**config.mk**
```make
export PLATFORM = asap7
export DESIGN_NAME = program_loader
export DESIGN_NICKNAME = d
export VERILOG_FILES = /design/src/rtl/program_loader_pkg.sv /design/src/rtl/program_loader.sv
export SDC_FILE = /design/constraint.sdc
export NUM_CORES = 1
export LEC_CHECK = 0
export BUFFER_PORTS_ARGS = -buffer_cell BUFx4_ASAP7_75t_R
export CAP_MARGIN = 20
export CORE_ASPECT_RATIO = 2
export CORE_MARGIN = 1
export CORE_UTILIZATION = 48
export CORNER = TC
export CTS_CLUSTER_SIZE = 40
export DETAILED_ROUTE_END_ITERATION = 6
export PLACE_DENSITY = 0.75
export SYNTH_ARGS = -nofsm -noshare
export SYNTH_HDL_FRONTEND = slang
export SYNTH_SLANG_ARGS = --single-unit
```
**constraint.sdc**
```tcl
# times in ps, capacitances in fF
create_clock -name clk -period 260 [get_ports clk]
set_input_delay 78 -clock clk [delete_from_list [all_inputs] [get_ports clk]]
set_output_delay 78 -clock clk [all_outputs]
set_load 2 [all_outputs]
```
**src/rtl/program_loader_pkg.sv**
```systemverilog
// rtl/program_loader_pkg.sv - shared instruction widths and opcode constants for loader and decoder
package program_loader_pkg;

    localparam int OPBTS  = 5;
    localparam int BYTBTS = 8;
    localparam int INSBTS = 2 * BYTBTS;

    localparam logic [OPBTS-1:0] OP_HLT  = 5'd0;
    localparam logic [OPBTS-1:0] OP_STO  = 5'd1;
    localparam logic [OPBTS-1:0] OP_LD   = 5'd2;
    localparam logic [OPBTS-1:0] OP_LDI  = 5'd3;
    localparam logic [OPBTS-1:0] OP_ADD  = 5'd4;
    localparam logic [OPBTS-1:0] OP_ADDI = 5'd5;
    localparam logic [OPBTS-1:0] OP_SUB  = 5'd6;
    localparam logic [OPBTS-1:0] OP_SUBI = 5'd7;

endpackage

```
**src/rtl/program_loader.sv**
```systemverilog
// rtl/program_loader.sv - packs received byte pairs into instruction words and writes program memory
module program_loader
    import program_loader_pkg::*;
#(
    parameter int ADDRBTS = 11
) (
    input  logic               clk,
    input  logic               rst_n,
    input  logic [BYTBTS-1:0]  rx_data,
    input  logic               rx_done,
    input  logic               reload,
    output logic [ADDRBTS-1:0] prog_addr,
    output logic [INSBTS-1:0]  prog_data,
    output logic               prog_we,
    output logic               cpu_rst,
    output logic               load_done,
    output logic               ovf_err,
    output logic [ADDRBTS:0]   instr_cnt
);

    localparam logic [1:0] ST_WAIT_HI = 2'd0;
    localparam logic [1:0] ST_WAIT_LO = 2'd1;
    localparam logic [1:0] ST_WRITE   = 2'd2;
    localparam logic [1:0] ST_DONE    = 2'd3;

    localparam logic [ADDRBTS-1:0] ADDR_ONE = 1;
    localparam logic [ADDRBTS:0]   CNT_ONE  = 1;

    logic [1:0]         state_q, state_d;
    logic [BYTBTS-1:0]  hi_q, hi_d;
    logic [INSBTS-1:0]  data_q, data_d;
    logic [ADDRBTS-1:0] addr_q, addr_d;
    logic [ADDRBTS:0]   cnt_q, cnt_d;
    logic               ovf_q, ovf_d;
    logic               is_hlt;
    logic               at_end;

    assign is_hlt = (data_q[INSBTS-1 -: OPBTS] == OP_HLT);
    assign at_end = (addr_q == {ADDRBTS{1'b1}});

    always_comb begin
        state_d = state_q;
        hi_d    = hi_q;
        data_d  = data_q;
        addr_d  = addr_q;
        cnt_d   = cnt_q;
        ovf_d   = ovf_q;
        case (state_q)
            ST_WAIT_HI: begin
                if (rx_done) begin
                    hi_d    = rx_data;
                    state_d = ST_WAIT_LO;
                end
            end
            ST_WAIT_LO: begin
                if (rx_done) begin
                    data_d  = {hi_q, rx_data};
                    state_d = ST_WRITE;
                end
            end
            ST_WRITE: begin
                cnt_d = cnt_q + CNT_ONE;
                // The last address is never incremented past: the counter must not wrap to 0.
                if (!at_end) begin
                    addr_d = addr_q + ADDR_ONE;
                end
                if (is_hlt || at_end) begin
                    state_d = ST_DONE;
                    ovf_d   = ovf_q | (at_end & ~is_hlt);
                end else if (rx_done) begin
                    hi_d    = rx_data;
                    state_d = ST_WAIT_LO;
                end else begin
                    state_d = ST_WAIT_HI;
                end
            end
            default: begin
            end
        endcase
        // reload overrides everything except the write already on the bus this cycle.
        if (reload) begin
            state_d = ST_WAIT_HI;
            addr_d  = '0;
            cnt_d   = '0;
            ovf_d   = 1'b0;
        end
    end

    always_ff @(posedge clk or negedge rst_n) begin
        if (!rst_n) begin
            state_q <= ST_WAIT_HI;
            hi_q    <= '0;
            data_q  <= '0;
            addr_q  <= '0;
            cnt_q   <= '0;
            ovf_q   <= 1'b0;
        end else begin
            state_q <= state_d;
            hi_q    <= hi_d;
            data_q  <= data_d;
            addr_q  <= addr_d;
            cnt_q   <= cnt_d;
            ovf_q   <= ovf_d;
        end
    end

    assign prog_addr = addr_q;
    assign prog_data = data_q;
    assign prog_we   = (state_q == ST_WRITE);
    assign cpu_rst   = (state_q != ST_DONE);
    assign load_done = (state_q == ST_DONE);
    assign ovf_err   = ovf_q;
    assign instr_cnt = cnt_q;

endmodule

```
=== After elaboration in Yosys (flattened, before gate mapping) ===
Cells that the tools add are included.

* $add $sub $neg: 2
* Eq/ne operators: 9
* Multiplexer cells: 17
* Bitwise operators: 3
* Reduce and logical (&&, ||, !) cells: 12

{| class="wikitable"
|+ Operators with widths
! cell !! count
|-
| two-way mux 11 bit || 3
|-
| two-way mux 12 bit || 2
|-
| two-way mux 8 bit || 2
|-
| one-hot mux 8 bit (2 select lines) || 1
|-
| adder 12 x 1 -> 12 bit (second input constant) || 1
|-
| adder 11 x 1 -> 11 bit (second input constant) || 1
|-
| equality test 11 bit (second input constant) || 1
|-
| two-way mux 2 bit || 4
|-
| AND reduction 2 bit || 4
|-
| != test 2 bit (second input constant) || 3
|-
| != test 3 bit (second input constant) || 2
|-
| one-hot mux 2 bit (3 select lines) || 1
|-
| nonzero test 2 bit || 3
|-
| logical NOT 5 bit || 1
|-
| equality test 2 bit (second input constant) || 2
|-
| two-way mux 1 bit || 4
|-
| nonzero test 4 bit || 1
|-
| AND reduction 3 bit || 1
|-
| equality test 2 x 1 -> 1 bit (second input constant) || 1
|-
| logical NOT 2 bit || 1
|-
| bitwise AND 1 bit || 1
|-
| logical OR 1 bit || 1
|-
| inverter 1 bit || 1
|-
| OR 1 bit || 1
|}

* Flip-flop bits (word level): 50
* Output and inout bits: 43
* Logic and storage cells: 49

=== Logic depth before layout (Yosys ltp) ===
* Depth in word-level cells: 7
* Gate-level depth with buffers: 6

=== Worst setup path after synthesis ===
Ideal clock, no wire load.

* Path type: register -> register
* From: reg addr_q[2] (netlist: prog_addr[2])
* To: reg addr_q[10] (netlist: prog_addr[10])
* Library setup time: 27.7 ps
* Arrival time: 240.0 ps
* Slack: -7.7 ps
* Cell stages (with the launch flop): 5
* Buffers on the path: 0
* Period minus slack after synthesis: 267.7 ps
* Path through: DFFASRHQNx1 -> OR4x1 -> OR4x2 -> OR4x1 -> AOI21x1

* Longest elaborated chain between the ends: 4
* Elaborated cells between the ends (all ways): 7
* Those cells by class: add/sub: 1; eq/ne: 2; mux: 3; reduce/logical: 1

{| class="wikitable"
|+ Ends and longest elaborated chain
! what !! line !! source
|-
| start, declared || program_loader.sv:32 || <nowiki>logic [ADDRBTS-1:0] addr_q, addr_d;</nowiki>
|-
| start signal, assigned || program_loader.sv:101 || <nowiki>addr_q <= addr_d;</nowiki>
|-
| adder 11 x 1 -> 11 bit || program_loader.sv:65 || <nowiki>addr_d = addr_q + ADDR_ONE;</nowiki>
|-
| two-way mux 11 bit || program_loader.sv:64 || <nowiki>if (!at_end) begin</nowiki>
|-
| two-way mux 11 bit || program_loader.sv:48 || <nowiki>case (state_q)</nowiki>
|-
| two-way mux 11 bit || program_loader.sv:81 || <nowiki>if (reload) begin</nowiki>
|}

Parallel ways exist; a longest one is shown, timed or not. The select of a mux whose other input is x is not followed.
A chain may end at the register's enable or synchronous reset.

=== Worst setup path in the final report ===
* From: reg state_q[0]
* To: out load_done

* Longest elaborated chain between the ends: 1

{| class="wikitable"
|+ Ends and longest elaborated chain
! what !! line !! source
|-
| start, declared || program_loader.sv:29 || <nowiki>logic [1:0] state_q, state_d;</nowiki>
|-
| start signal, assigned || program_loader.sv:98 || <nowiki>state_q <= state_d;</nowiki>
|-
| equality test 2 bit || program_loader.sv:111 || <nowiki>assign load_done = (state_q == ST_DONE);</nowiki>
|-
| end, declared || program_loader.sv:16 || <nowiki>output logic load_done,</nowiki>
|}

No other way between the ends.

==> reports/qor.csv <==
stage,metric,value,unit
cts,cts_tree,done,
power_and_ir_drop,p_leak,0.0501,µW
timing,fin_crit_sh,110,%
cells_and_area,drive_gt1_share,43.3,%
cts,root_buffer,BUFx4,
timing,max_clock_freq,3500,MHz
setup_path,r2r-start,prog_addr[0],
setup_path,critPathMaxStageDelay,65,ps
grt,grt_pass1_wl,1300,µm
cts,cts_buffer_depth,2,
placed_design,pre_cts_slack,10.2,ps
setup_path,r2r_cells,6,
logic_synthesis,synth.distinct_cells,32,
timing,final-hold-violation-count,0,
grt,grt_pass1_vias,2853,
run,cap_violations,0,
grt,grt_max_degree,51,
cells_and_area,final_core_util,72.1,%
cts,clk_latency,58,ps
floorplanning,fp.dieH,14.4,µm
floorplanning,placementRows,45,
timing,slew_headroom,58.5,%
drt,wl_per_cell,1.57,µm
cts,clock_sinks,50,
setup_path,cp_data_required_time,182,ps
outcome,status,finished with violations,
drt,drt_wl_total,817,µm
grt,gr-total-overflow,0,
grt,grt_use_total,8.75,%
timing,setup_violations,15,
setup_path,critPathMaxFanout,6,
drt,ant_nets,0,
power_and_ir_drop,ir_drop,0.00213,V
setup_path,worstSetupStartpointType,flop,
timing,slew_violations,0,
placed_design,dp_hpwl,608,µm
cells_and_area,area_growth,45.9,%
cts,cts_hold_buffers,0,
setup_path,crit_path_top_delay_cell,DFFASRHQNx1,
timing,tightest_slew,133,ps
logic_synthesis,syn_area_per_cell,0.140,µm²
power_and_ir_drop,p_per_area,8470,nW/µm²
cells_and_area,final_nets,442,
setup_path,worstPathArrival,208,ps
logic_synthesis,synth.area.top_cells,"DFFASRHQNx1, INVx1, AO21x1",
floorplanning,io-pin-count,55,
setup_path,path_cells,BUFx3 -> OR2x6 -> INVx3 -> BUFx6f,
setup_path,reg2reg_to,prog_addr[9],
drt,viasPerCell,5.69,
floorplanning,die_w,8.20,µm
timing,rsz0062_at_grt,yes,
floorplanning,core_area,74.8,µm²
setup_path,crit_type,reg -> out,
timing,setup-tns-final,-97.7,ps
logic_synthesis,ys_ff_latch,50,
timing,fin_ws,-25.7,ps
logic_synthesis,synthCells,264,
hold_path,hp-class,in -> async,
drt,vias,2960,
timing,fin_crit,286,ps
logic_synthesis,post-synth-top-area-cell,DFFASRHQNx1,
timing,fin_worst_skew,3.64,ps
floorplanning,die_area,118,µm²
logic_synthesis,synth_area,37.0,µm²
setup_path,worst_setup_path_end_kind,output pin,
drt,dr.pass1.iters,3,
logic_synthesis,synth-seq-area-share,51.3,%
logic_synthesis,synth_top_area_share,51.3,%
cts,path_clk_slew,26,ps
placed_design,io_buffers,54,
cells_and_area,antenna_cells,0,
power_and_ir_drop,power,457,µW
outcome,violations,negative setup slack,
timing,holdWs,30.7,ps
logic_synthesis,ys_warn_count,1,
setup_path,regToRegSetupSlack,-7,ps
drt,drc,0,
cts,htree_levels,2,
placed_design,gp_congestion,0.595,
floorplanning,start_util,49.4,%
drt,drtIter0Drc,46,
cts,numCtsBuffers,5,
## worst max path at each step
stage	from	to	depth (start not counted)	slack [ps]
2_1_floorplan	prog_addr[2]	prog_addr[10]	4	-6
3_3_place_gp	prog_addr[3]	prog_addr[10]	4	14
3_5_place_dp	prog_addr[3]	prog_addr[10]	4	10
4_1_cts	state_q[0]	prog_we	4	-26
5_1_grt	state_q[0]	load_done	4	-33
6_report	state_q[0]	load_done	4	-26
## cells in the mapped netlist
cell type / number
INVx1: 58
OA31x2: 1
AO21x1: 25
AND5x1: 4
OA211x2: 4
NOR3x1: 1
OAI21x1: 8
NAND2x2: 1
NAND2x1: 13
AOI211x1: 1
NOR2x1: 5
AND4x1: 4
OR2x2: 9
AND3x2: 1
NAND3x1: 2
OR5x1: 2
AND4x2: 1
BUFx4f: 1
AND3x1: 16
BUFx3: 1
XNOR2x2: 2
DFFASRHQNx1: 50
AND2x2: 13
TIEHIx1: 1
BUFx2: 4
OA21x2: 8
OR4x1: 7
BUFx6f: 1
AOI21x1: 5
OR3x1: 11
OR4x2: 3
AOI221x1: 1
## final cells by class
class | instances | area [µm²]
fill | 387 | 20.9
inverter | 58 | 2.83
clock buffer | 7 | 0.656
timing repair buffer | 117 | 11.7
sequential | 50 | 19.0
multi-input combinational | 148 | 15.0
tie | 50 | 2.19
tap | 90 | 2.62
## per-layer routing
layer	global-route usage (%)	routed length [µm]	vias up
M6	0	0	0
M3	20.9	473	187
M4	2.96	77	31
M7	0	0	-
M2	14.6	232	1596
M5	3.65	34	0
M1	-	-	1146
## state kept, by name, summed over array words and instances (netlist names)
register / flops
state_q: 2
hi_q: 8
prog_data: 16
prog_addr: 11
ovf_err: 1
instr_cnt: 12
## cell usage in the layout (no fill, tap or decap)
cell,instances
AND3x1,16
NAND2x2,2
AOI211x1,1
AND2x2,13
OR4x2,4
OR4x1,6
OA21x2,8
BUFx6f,10
DFFASRHQNx1,50
OR3x2,1
OR3x1,10
OR5x1,2
NAND2x1,12
AOI221x1,1
AO21x1,25
NAND3x1,2
NOR2x1,5
BUFx2,2
INVx3,4
AND4x1,4
INVx2,12
OAI21x1,8
AND5x1,4
AND4x2,1
XNOR2x2,2
BUFx4f,12
OA31x2,1
BUFx4,43
BUFx3,57
NOR3x1,1
AOI21x1,5
AND3x2,1
OR2x6,1
OA211x2,4
TIEHIx1,50
INVx1,42
OR2x2,8
## worst max-delay path, delay by kind of cell, from the launching register on
kind | cells | cell delay [ps]
and+or+nand+nor | 1 | 30
DFF | 1 | 65
buffers and inverters | 3 | 54
## report_power, final
group          switching [µW]  leakage, µW  total, µW  internal [µW]
sequential               12.8      0.00787        205            192
clock                    67.1     0.000733        110           42.7
combinational            68.6       0.0415        142           73.5
total                     148       0.0501        457            308
## timing repair
action,in CTS,in global routing
pin swaps,7,15
setup buffers,26,18
resized for setup,24,27
endpoints found under the setup margin,21,58
## per-stage QoR
step                instance area [µm²]  std cells
detailed placement                 48.9        474
CTS                                52.1        504
global route                       53.9        520
floorplan                          39.1        313
global placement                   48.9        474
finish                             53.9        520
## cell families (layout without fill, tap and decap cells)
logic type                Yosys count  count (layout)  share of synthesized area (%)
other                               1              50                          0.118
xor gates and xnor gates            2               2                          0.868
buffers and inverters              65             182                           8.60
DFF                                50              50                           51.3
AOI/OAI and AO/OA                  53              53                           15.1
and+or+nand+nor                    93              93                           24.0
(Power assumes the default switching activity.)
